`src/rtl/keypad_matrix_scanner.sv`:
```
// keypad_matrix_scanner: 4x4 active-low keypad scan, frame debounce and
// press-event generation into a 16-bit bitmap (bit 15 = top-left cell).
//
// Ports:
//   system_clk  rising-edge clock
//   rst         synchronous active-high reset
//   col_in      column lines, active-low, col_in[3] = leftmost column
//   row_out     one-hot active-low row drive, row_out[0] = top row
//   key_state   debounced pressed map, 1 = pressed
//   key_valid   one-cycle pulse on a commit that contains a new press
//   key_code    lowest bit index of the newly pressed keys (held)
module keypad_matrix_scanner #(
    parameter int unsigned SCAN_DIV       = 1000,
    parameter int unsigned DEBOUNCE_SCANS = 4
) (
    input  logic        system_clk,
    input  logic        rst,
    input  logic [3:0]  col_in,
    output logic [3:0]  row_out,
    output logic [15:0] key_state,
    output logic        key_valid,
    output logic [3:0]  key_code
);

    localparam logic [15:0] DWELL_LAST = 16'(SCAN_DIV - 1);
    localparam logic [3:0]  DB_MAX     = 4'(DEBOUNCE_SCANS);

    logic [3:0]  col_meta;
    logic [3:0]  col_sync;
    logic [1:0]  row_idx;
    logic [15:0] dwell;
    logic [15:0] raw_frame;
    logic [15:0] prev_frame;
    logic [3:0]  stable_cnt;
    logic        frame_done;

    logic        sample;
    logic [3:0]  cols_pressed;
    logic [15:0] frame_full;
    logic [3:0]  stable_next;
    logic [15:0] new_keys;
    logic [3:0]  new_code;
    logic        commit;

    assign sample       = (dwell == DWELL_LAST);
    assign cols_pressed = ~col_sync;

    // Completed frame as seen at the row-3 sample: rows 0..2 come from
    // the raw frame register, row 3 from the columns being sampled now.
    always_comb begin
        frame_full      = raw_frame;
        frame_full[3:0] = cols_pressed;
    end

    always_comb begin
        stable_next = 4'd1;
        if (frame_full == prev_frame) begin
            if (stable_cnt < DB_MAX) begin
                stable_next = stable_cnt + 4'd1;
            end else begin
                stable_next = DB_MAX;
            end
        end
    end

    // The commit runs one cycle after frame end; by then prev_frame holds
    // the completed frame and stable_cnt holds its updated count.
    assign commit   = frame_done && (stable_cnt == DB_MAX) &&
                      (prev_frame != key_state);
    assign new_keys = prev_frame & ~key_state;

    // Lowest set bit wins: later loop iterations overwrite earlier ones.
    always_comb begin
        new_code = 4'h0;
        for (int i = 15; i >= 0; i--) begin
            if (new_keys[i]) begin
                new_code = 4'(i);
            end
        end
    end

    always_ff @(posedge system_clk) begin
        if (rst) begin
            col_meta   <= 4'b1111;
            col_sync   <= 4'b1111;
            row_idx    <= 2'd0;
            dwell      <= 16'd0;
            row_out    <= 4'b1110;
            raw_frame  <= 16'h0000;
            prev_frame <= 16'h0000;
            stable_cnt <= DB_MAX;
            frame_done <= 1'b0;
            key_state  <= 16'h0000;
            key_valid  <= 1'b0;
            key_code   <= 4'h0;
        end else begin
            col_meta   <= col_in;
            col_sync   <= col_meta;
            frame_done <= 1'b0;
            key_valid  <= 1'b0;

            if (sample) begin
                dwell   <= 16'd0;
                row_idx <= row_idx + 2'd1;
                row_out <= ~(4'b0001 << (row_idx + 2'd1));
                // Row r lands in bits [15-4r : 12-4r], column 0 at MSB.
                raw_frame[{~row_idx, 2'b00} +: 4] <= cols_pressed;
                if (row_idx == 2'd3) begin
                    prev_frame <= frame_full;
                    stable_cnt <= stable_next;
                    frame_done <= 1'b1;
                end
            end else begin
                dwell <= dwell + 16'd1;
            end

            if (commit) begin
                key_state <= prev_frame;
                if (|new_keys) begin
                    key_valid <= 1'b1;
                    key_code  <= new_code;
                end
            end
        end
    end

endmodule

```
`config.mk`:
```
export PLATFORM = ihp-sg13g2
export DESIGN_NAME = keypad_matrix_scanner
export DESIGN_NICKNAME = d
export VERILOG_FILES = /design/src/rtl/keypad_matrix_scanner.sv
export SDC_FILE = /design/constraint.sdc
export NUM_CORES = 1
export LEC_CHECK = 0
export ABC_AREA = 1
export ABC_CLOCK_PERIOD_IN_PS = 2780
export BUFFER_PORTS_ARGS = -buffer_cell sg13g2_buf_4
export CORE_MARGIN = 20
export CORE_UTILIZATION = 60
export CTS_CLUSTER_DIAMETER = 30
export DETAILED_ROUTE_END_ITERATION = 8
export PLACE_DENSITY = 0.8
export REMOVE_ABC_BUFFERS = 1
export SYNTH_ARGS = -nofsm -noshare
export SYNTH_HDL_FRONTEND = slang
export SYNTH_SLANG_ARGS = --single-unit
export TNS_END_PERCENT = 100
```
`constraint.sdc`:
```
create_clock -name system_clk -period 2.78 [get_ports system_clk]
set_input_delay 0.417 -clock system_clk [delete_from_list [all_inputs] [get_ports system_clk]]
set_output_delay 0.417 -clock system_clk [all_outputs]
set_load 0.01 [all_outputs]
```
==> results of run 1 <==
## per-stage QoR
| stage | instances | hold slack (ns) |
|---|---|---|
| 6_report | 607 | 0.2353 |
| 5_1_grt | 607 | 0.2117 |
| 4_1_cts | 607 | 0.2214 |
| 3_5_place_dp | 577 | 0.2615 |
| 3_3_place_gp | 577 | 0.2565 |
| 2_1_floorplan | 530 | 0.2526 |
## worst register-to-register path, stage delays in order, from the launching register on
cell and delay, ns:
dfrbpq_1 0.21, inv_1 0.08, nor2_1 0.07, a21oi_1 0.14
nand2b_1 0.11, o21ai_1 0.14, o21ai_1 0.07, inv_1 0.13
and2_1 0.20, buf_1 0.16, buf_1 0.19, o21ai_1 0.08
a21oi_1 0.09
## layout make-up
type | instances | share of cell area, %
sequential | 83 | 46.78
multi-input combinational | 290 | 29.83
tie | 83 | 6.930
timing repair buffer | 47 | 6.429
inverter | 74 | 4.717
clock buffer | 17 | 4.508
clock inverter | 13 | 0.8140
## cells in the final DEF, fill, tap and decap left out
cell type	count
and2_1	8
buf_1	17
tiehi	83
xor2_1	2
nand2b_1	11
nor3_2	1
nor2b_2	3
dfrbpq_1	83
nor4_1	6
inv_4	1
inv_1	85
nand4_1	6
nor2_1	28
nand3b_1	1
xnor2_1	1
and4_1	1
inv_2	1
a221oi_1	1
nor2_2	6
nand2_1	66
buf_8	16
nor3_1	16
a22oi_1	20
nor2b_1	2
buf_4	31
nand2_2	8
o21ai_1	55
nand3_1	5
a21oi_1	43
## per-layer routing
metal | up-vias | part of all wire, % | GRT usage (%)
Metal5 | - | 0 | 0
Metal4 | 0 | 6.6 | 0.5898
Metal3 | 124 | 41 | 11.97
Metal2 | 1494 | 53 | 22.35
Metal1 | 1783 | - | -
## power by group
| part | switching (uW) | internal, uW | total, uW |
|---|---|---|---|
| logic | 33.9 | 12.4 | 46.4 |
| registers | 3.29 | 1600 | 1610 |
| clock network | 319 | 448 | 767 |
| total | 356 | 2060 | 2420 |
## path summary, 6_finish.rpt
kind / endpoint / slack, ns / from / depth (start not counted)
min reg2reg: col_sync[3] / 0.27 / col_meta[3] / 1
max reg2reg: key_state[3] / 0.98 / prev_frame[15] / 12
max: key_state[3] / 0.98 / prev_frame[15] / 12
min: col_meta[0] / 0.24 / col_in[0] / 2
## registers in the layout, summed over array words and instances, names as in the netlist
register / cells
col_sync: 4
prev_frame: 16
key_state: 16
key_valid: 1
frame_done: 1
stable_cnt: 3
dwell: 16
key_code: 4
raw_frame: 12
row_out: 4
col_meta: 4
row_idx: 2
## cell families after synthesis
family | after synthesis | share of synthesized area [%]
flip-flops | 83 | 56.70
buffers and inverters | 86 | 7.059
XOR/XNOR | 3 | 0.6072
other | 1 | 0.1012
AND/OR/NAND/NOR | 168 | 19.91
AO/OA/AOI/OAI | 119 | 15.62
==> results.py, run 1 <==
metrics = {
    "sta": {
        "setup_ws_ns": 0.9846,
        "period_needed_ns": 1.795,
        "finalHoldViolCount": 0,
        "clock_skew_ns": 0.002978,
        "finalCritPeriodShare_pct": 64.58,
        "finalSetupViolations": 0,
        "slew_violations": 0,
        "worstMarginPinSlew_ns": 0.2573,
        "max_freq_mhz": 557.0,
        "drv_fanout": 1,
        "tns_ns": 0,
        "slew_headroom_pct": 89.74,
        "rsz0062_at_grt": "no",
    },
    "placed_design": {
        "post_dp_cell_area_mm2": 0.008230,
        "dp_slack_ns": 1.063,
        "post-dp-hpwl_um": 10230,
        "routabilityCongestion": 0.5046,
        "port-buffer-count": 30,
    },
    "worst_setup_path": {
        "crit_slowest_cell": "dfrbpq_1",
        "cp.arrival_ns": 2.00,
        "worstSetupEndpointType": "flip-flop",
        "cp_top_family": "buffers and inverters",
        "cp_cell_sequence": "inv_1, nor2_1, a21oi_1, nand2b_1, o21ai_1, o21ai_1, inv_1, and2_1, buf_1, buf_1, o21ai_1, a21oi_1",
        "worst-path-max-fanout": 8,
        "cpMostUsedCell": "o21ai_1",
        "crit_type": "reg2reg",
        "cp.required_ns": 2.99,
        "startpoint_type": "flip-flop",
        "slowest_delay_ns": 0.21,
        "path_buf_inv": 4,
    },
    "global_routing": {
        "gr-total-overflow": 0,
        "grt_use_total_pct": 8.385,
        "grt_pass1_vias": 3342,
        "grt_max_degree": 17,
        "grt_pass1_wl_um": 20870,
        "antenna_found_initial": 0,
    },
    "run_status": {
        "outcome": "finished with violations",
        "violations": "fanout limit",
    },
    "layout": {
        "fillers": 488,
        "utilization_pct": 75.38,
        "finalInstanceArea_mm2": 0.008693,
        "diodes": 0,
        "nets": 602,
        "drive_gt1_share_pct": 11.04,
        "synthToLayoutAreaGrowth_pct": 21.20,
        "ff_latch_area_mm2": 0.004066,
        "multi_input_area_mm2": 0.002593,
    },
    "die": {
        "tap_cells": 0,
        "io_pins": 31,
        "die_w_um": 149.3,
        "coreArea_mm2": 0.01153,
        "die_area_mm2": 0.02230,
        "initial_utilization_pct": 62.19,
        "die_h_um": 149.3,
        "row_count": 28,
    },
    "pwr": {
        "vdd_drop_max_mv": 3.920,
        "p_leak_uw": 0.2295,
        "power_uw": 2420,
        "power.density_mw_per_mm2": 278.4,
    },
    "route": {
        "drc": 0,
        "first_iter_violations": 237,
        "avgViaCountPerCell": 5.603,
        "wl_um": 12940,
        "wl_per_cell_um": 21.32,
        "routed-wl-metal3_um": 5248,
        "metal2_length_um": 6845,
        "firstDrtPassIters": 4,
        "vias": 3401,
        "antenna_left": 0,
        "dr_wl_metal4_um": 850,
    },
    "clock_tree": {
        "clk_latency_ns": 0.34,
        "htreeDepth": 4,
        "cts-resized-gates": 0,
        "clockRootBuffer": "buf_4",
        "cts_buffers": 17,
        "clkSinkCount": 83,
        "cts_setup_buffers": 0,
        "cts_tree": "done",
        "clock_path_buffers": 2,
        "cts_hold_repair.buffers": 0,
        "clkTransAtPathRegs_ns": 0.04,
    },
    "logic_synthesis": {
        "synth-seq-cells": 83,
        "ys_seq_area_share_pct": 56.70,
        "synth.cell_area_mm2": 0.007172,
        "synth.top_cell.area_share_pct": 56.70,
        "avgSynthCellArea_um2": 15.59,
        "syn_inst": 460,
        "synth_top_area_cell": "dfrbpq_1",
        "ys.flop_type": "dfrbpq_1",
        "yosysWarnings": 1,
        "synth_cell_types": 28,
        "yosysMostFrequentCell": "dfrbpq_1",
        "synth.area.top_cells": "dfrbpq_1 (57%), o21ai_1 (7.0%), nand2_1 (6.7%), inv_1 (5.5%), a21oi_1 (5.4%)",
        "synth_commonest_cells": "dfrbpq_1 (83), inv_1 (72), nand2_1 (66)",
    },
    "job": {
        "cap_violations": 0,
    },
    "min_path": {
        "hp-class": "in2reg",
    },
}
(Power assumes the default switching activity.)
==> inputs of run 2 (changes only) <==
Settings changed: ABC_CLOCK_PERIOD_IN_PS 2780 to 1900, CORE_UTILIZATION 60 to 59, PLACE_DENSITY 0.8 to 0.79.
Clock period 2.78 ns to 1.9 ns, I/O delays scaled along.
==> results.py, run 2 (synthesized netlist as in run 1, its figures left out) <==
metrics = {
    "worst_setup_path": {
        "cp.arrival_ns": 1.83,
        "startpoint_type": "flip-flop",
        "reg2reg_to": "key_state[13]",
        "worst-path-max-fanout": 8,
        "r2r_setup_slack_ns": 0.28,
        "cp.required_ns": 2.11,
        "worstSetupEndpointType": "flip-flop",
        "reg2reg_depth": 11,
        "crit_type": "reg2reg",
        "rr_startpoint": "prev_frame[15]",
    },
    "sta": {
        "slew_headroom_pct": 79.30,
        "finalHoldViolCount": 0,
        "worstMarginPinSlew_ns": 0.5190,
        "finalCritPeriodShare_pct": 85.16,
        "drv_fanout": 1,
        "period_needed_ns": 1.618,
        "slew_violations": 0,
        "finalSetupViolations": 0,
        "tns_ns": 0,
        "rsz0062_at_grt": "no",
        "max_freq_mhz": 618.1,
        "clock_skew_ns": 0.004680,
    },
    "global_routing": {
        "grt_max_degree": 17,
        "grt_use_total_pct": 7.981,
        "grt-busiest-layer": "Metal2",
        "grtUsagemetal3_pct": 11.98,
        "grt_pass1_vias": 3309,
        "gr-total-overflow": 0,
        "use_metal2_pct": 20.11,
        "grt_pass1_wl_um": 19970,
        "grt_util_metal4_pct": 0.9142,
        "antenna_found_initial": 0,
    },
    "clock_tree": {
        "cts_setup_buffers": 0,
        "cts_buffers": 17,
        "cts_hold_repair.buffers": 0,
        "clockRootBuffer": "buf_4",
        "cts-resized-gates": 0,
        "clk_latency_ns": 0.34,
        "htreeDepth": 4,
        "cts_tree": "done",
        "clkTransAtPathRegs_ns": 0.03,
        "clock_path_buffers": 2,
        "clkSinkCount": 83,
    },
    "die": {
        "coreArea_mm2": 0.01163,
        "die_w_um": 150.3,
        "tap_cells": 0,
        "die_h_um": 150.3,
        "initial_utilization_pct": 61.65,
        "die_area_mm2": 0.02258,
        "io_pins": 31,
        "row_count": 28,
    },
    "min_path": {
        "hp-class": "in2reg",
        "hold_depth": 2,
        "min_from": "col_in[2]",
        "min_to": "col_meta[2]",
    },
    "placed_design": {
        "port-buffer-count": 30,
        "post_dp_cell_area_mm2": 0.008237,
        "post-dp-hpwl_um": 9763,
        "routabilityCongestion": 0.4867,
    },
    "layout": {
        "top_regs": "dwell (16), key_state (16), prev_frame (16)",
        "final_cell_mix": "inv_1 (85), dfrbpq_1 (83), tiehi (83)",
        "finalInstanceArea_mm2": 0.008700,
        "nets": 603,
        "drive_gt1_share_pct": 11.02,
        "diodes": 0,
        "final_common_cell": "inv_1",
        "synthToLayoutAreaGrowth_pct": 21.30,
    },
    "route": {
        "first_iter_violations": 205,
        "antenna_left": 0,
        "firstDrtPassIters": 4,
        "drc": 0,
        "avgViaCountPerCell": 5.518,
        "vias": 3355,
        "wl_per_cell_um": 20.32,
        "wl_um": 12350,
    },
    "pwr": {
        "power.density_mw_per_mm2": 406.9,
        "p_leak_uw": 0.2277,
        "vdd_drop_max_mv": 4.727,
    },
    "run_status": {
        "violations": "fanout limit",
        "outcome": "finished with violations",
    },
    "job": {
        "cap_violations": 0,
    },
}
==> run 2: cell count changes in the layout (fill, tap and decap cells not counted), sizes merged <==
cell  change
buf       +1
==> run 2: worst max path at each step <==
stage	start	to
global route	key_state[13]	key_state[13]
global placement	prev_frame[15]	key_state[0]
detailed placement	prev_frame[15]	key_state[13]
floorplan	key_state[13]	key_state[0]
CTS	prev_frame[15]	key_state[13]
finish	prev_frame[15]	key_state[13]
==> run 2: final cells by class <==
cell class | instances | area [um^2]
Tie cell | 83 | 602.4
Fill cell | 530 | 2934
Clock inverter | 13 | 70.76
Sequential cell | 83 | 4066
Inverter | 74 | 410.1
Clock buffer | 17 | 391.9
Multi-Input combinational cell | 290 | 2593
Timing Repair Buffer | 48 | 566.1
==> run 2: metal layers <==
layer   vias to the layer above  wire length [um]
Metal1                     1784                 -
Metal5                        -                 0
Metal4                        0               993
Metal3                      121              5380
Metal2                     1450              5979
==> run 2: power by group <==
group	internal (uW)	switching [uW]
clock	656	467
combinational	18.2	47.8
sequential	2350	4.81
==> run 2: critical path: stages (launching register included) <==
cell and delay (ns):
dfrbpq_1 0.21, inv_1 0.08, nor2_1 0.06, a21oi_1 0.11, nand2b_1 0.11, o21ai_1 0.14
o21ai_1 0.07, inv_1 0.12, and2_1 0.22, buf_1 0.20, o21ai_1 0.09, a21oi_1 0.08
==> run 2: metrics by stage <==
step / instances / setup WS [ns] / hold WS [ns] / util [%] / total power [uW]
4_1_cts: 608 / 0.3036 / 0.09302 / 74.78 / 3559
3_5_place_dp: 578 / 0.3188 / 0.2586 / 70.80 / 2439
2_1_floorplan: 530 / 0.4704 / 0.2526 / - / 2419
6_report: 608 / 0.2820 / 0.1027 / 74.78 / 3540
5_1_grt: 608 / 0.1057 / 0.07338 / 74.78 / 3640
3_3_place_gp: 578 / 0.3495 / 0.2547 / 70.80 / 2438
==> inputs of run 3 (changes only) <==
Settings changed: CORE_UTILIZATION 59 to 50, PLACE_DENSITY 0.79 to 0.68.
==> results.py, run 3 (synthesized netlist as in run 1, its figures left out) <==
metrics = {
    "run_status": {
        "outcome": "finished with violations",
        "violations": "fanout limit",
    },
    "route": {
        "firstDrtPassIters": 4,
        "first_iter_violations": 226,
        "vias": 3374,
        "wl_per_cell_um": 21.10,
        "antenna_left": 0,
        "drc": 0,
        "avgViaCountPerCell": 5.540,
        "wl_um": 12850,
    },
    "die": {
        "tap_cells": 0,
        "row_count": 30,
        "io_pins": 31,
        "initial_utilization_pct": 52.92,
        "die_h_um": 159.8,
        "coreArea_mm2": 0.01355,
        "die_area_mm2": 0.02553,
        "die_w_um": 159.8,
    },
    "clock_tree": {
        "clkSinkCount": 83,
        "clkTransAtPathRegs_ns": 0.03,
        "cts_buffers": 17,
        "cts-resized-gates": 0,
        "clock_path_buffers": 2,
        "cts_setup_buffers": 0,
        "cts_hold_repair.buffers": 0,
        "clk_latency_ns": 0.34,
        "cts_tree": "done",
        "clockRootBuffer": "buf_4",
        "htreeDepth": 4,
    },
    "worst_setup_path": {
        "worstSetupEndpointType": "flip-flop",
        "r2r_setup_slack_ns": 0.28,
        "cp_cell_sequence": "nand2_2, inv_4, nand2_2, nor2_2, nand3_1, nor2_1, inv_1, nor2_2, inv_2, nor2_2, buf_1, nand2_1, o21ai_1",
        "worst-path-max-fanout": 8,
        "reg2reg_depth": 13,
        "crit_path_end": "prev_frame[12]",
        "cpMostUsedCell": "nor2_2",
        "crit_start": "dwell[0]",
        "slowest_delay_ns": 0.21,
        "cp.arrival_ns": 1.82,
        "cp.required_ns": 2.10,
        "reg2reg_to": "prev_frame[12]",
        "startpoint_type": "flip-flop",
        "rr_startpoint": "dwell[0]",
        "crit_type": "reg2reg",
        "crit_slowest_cell": "buf_1",
    },
    "pwr": {
        "power.density_mw_per_mm2": 406.2,
        "p_leak_uw": 0.3409,
        "vdd_drop_max_mv": 5.472,
    },
    "layout": {
        "synthToLayoutAreaGrowth_pct": 21.40,
        "top_regs": "dwell (16), key_state (16), prev_frame (16)",
        "final_cell_mix": "inv_1 (85), dfrbpq_1 (83), tiehi (83)",
        "diodes": 0,
        "final_common_cell": "inv_1",
        "fillers": 718,
        "nets": 604,
        "drive_gt1_share_pct": 11.00,
    },
    "sta": {
        "worstMarginPinSlew_ns": 0.4985,
        "clock_skew_ns": 0.003622,
        "finalHoldViolCount": 0,
        "slew_headroom_pct": 80.12,
        "finalCritPeriodShare_pct": 85.38,
        "max_freq_mhz": 616.5,
        "slew_violations": 0,
        "tns_ns": 0,
        "drv_fanout": 1,
        "rsz0062_at_grt": "no",
        "finalSetupViolations": 0,
        "period_needed_ns": 1.622,
        "hold_slack_ns": 0.1034,
    },
    "min_path": {
        "hp-class": "in2reg",
    },
    "global_routing": {
        "grt_pass1_vias": 3371,
        "grt_pass1_wl_um": 20690,
        "grt_use_total_pct": 7.067,
        "gr-total-overflow": 0,
        "grt_max_degree": 17,
        "antenna_found_initial": 0,
    },
    "placed_design": {
        "routabilityCongestion": 0.5040,
        "post-dp-hpwl_um": 10240,
        "port-buffer-count": 30,
    },
    "job": {
        "cap_violations": 0,
    },
}
-- run 3: where the power goes --
group          internal [uW]  total (uW)  switching [uW]
sequential              2350        2350            4.96
clock                    655        1120             464
combinational           18.1        66.7            48.5
-- run 3: per-stage QoR --
stage / std cells / util [%] / total power, uW / cell area (um^2) / setup WS [ns]
floorplan: 530 / - / 2419 / 7671 / 0.4704
global placement: 579 / 60.83 / 2438 / 8245 / 0.3092
detailed placement: 579 / 60.83 / 2439 / 8245 / 0.2740
CTS: 609 / 64.24 / 3559 / 8707 / 0.2481
global route: 609 / 64.24 / 3630 / 8707 / 0.05524
finish: 609 / 64.24 / 3537 / 8707 / 0.2778
-- run 3: area by class of cell --
class                   instances  area [um^2]  share of cell area, %
multi-input cells             290         2593                  29.78
clock buffers                  17        391.9                  4.501
flip-flops and latches         83         4066                  46.70
repair buffers                 49        573.4                  6.585
inverters                      74        410.1                  4.709
clock inverters                13        70.76                 0.8127
tie cells                      83        602.4                  6.918
-- run 3: layer usage --
metal | track usage [%] | wire length [um]
Metal2 | 17.39 | 6474
Metal3 | 11.55 | 5801
Metal4 | 0 | 567
Metal5 | 0 | 5
-- run 3: how the worst min path moves through the flow --
| stage | slack (ns) | to | from | cells after the start |
|---|---|---|---|---|
| 2_1_floorplan | 0.25 | col_sync[0] | col_meta[0] | 1 |
| 3_3_place_gp | 0.25 | col_sync[3] | col_meta[3] | 1 |
| 3_5_place_dp | 0.26 | col_sync[3] | col_meta[3] | 1 |
| 4_1_cts | 0.09 | col_meta[1] | col_in[1] | 2 |
| 5_1_grt | 0.08 | col_meta[1] | col_in[1] | 2 |
| 6_report | 0.10 | col_meta[1] | col_in[1] | 2 |
-- run 3: worst max-delay path, delay by kind of cell, from the launching register on --
kind,cells,cell delay (ns)
buffers and inverters,4,0.39
AND/OR/NAND/NOR,8,0.84
AO/OA/AOI/OAI,1,0.05
flip-flops,1,0.20
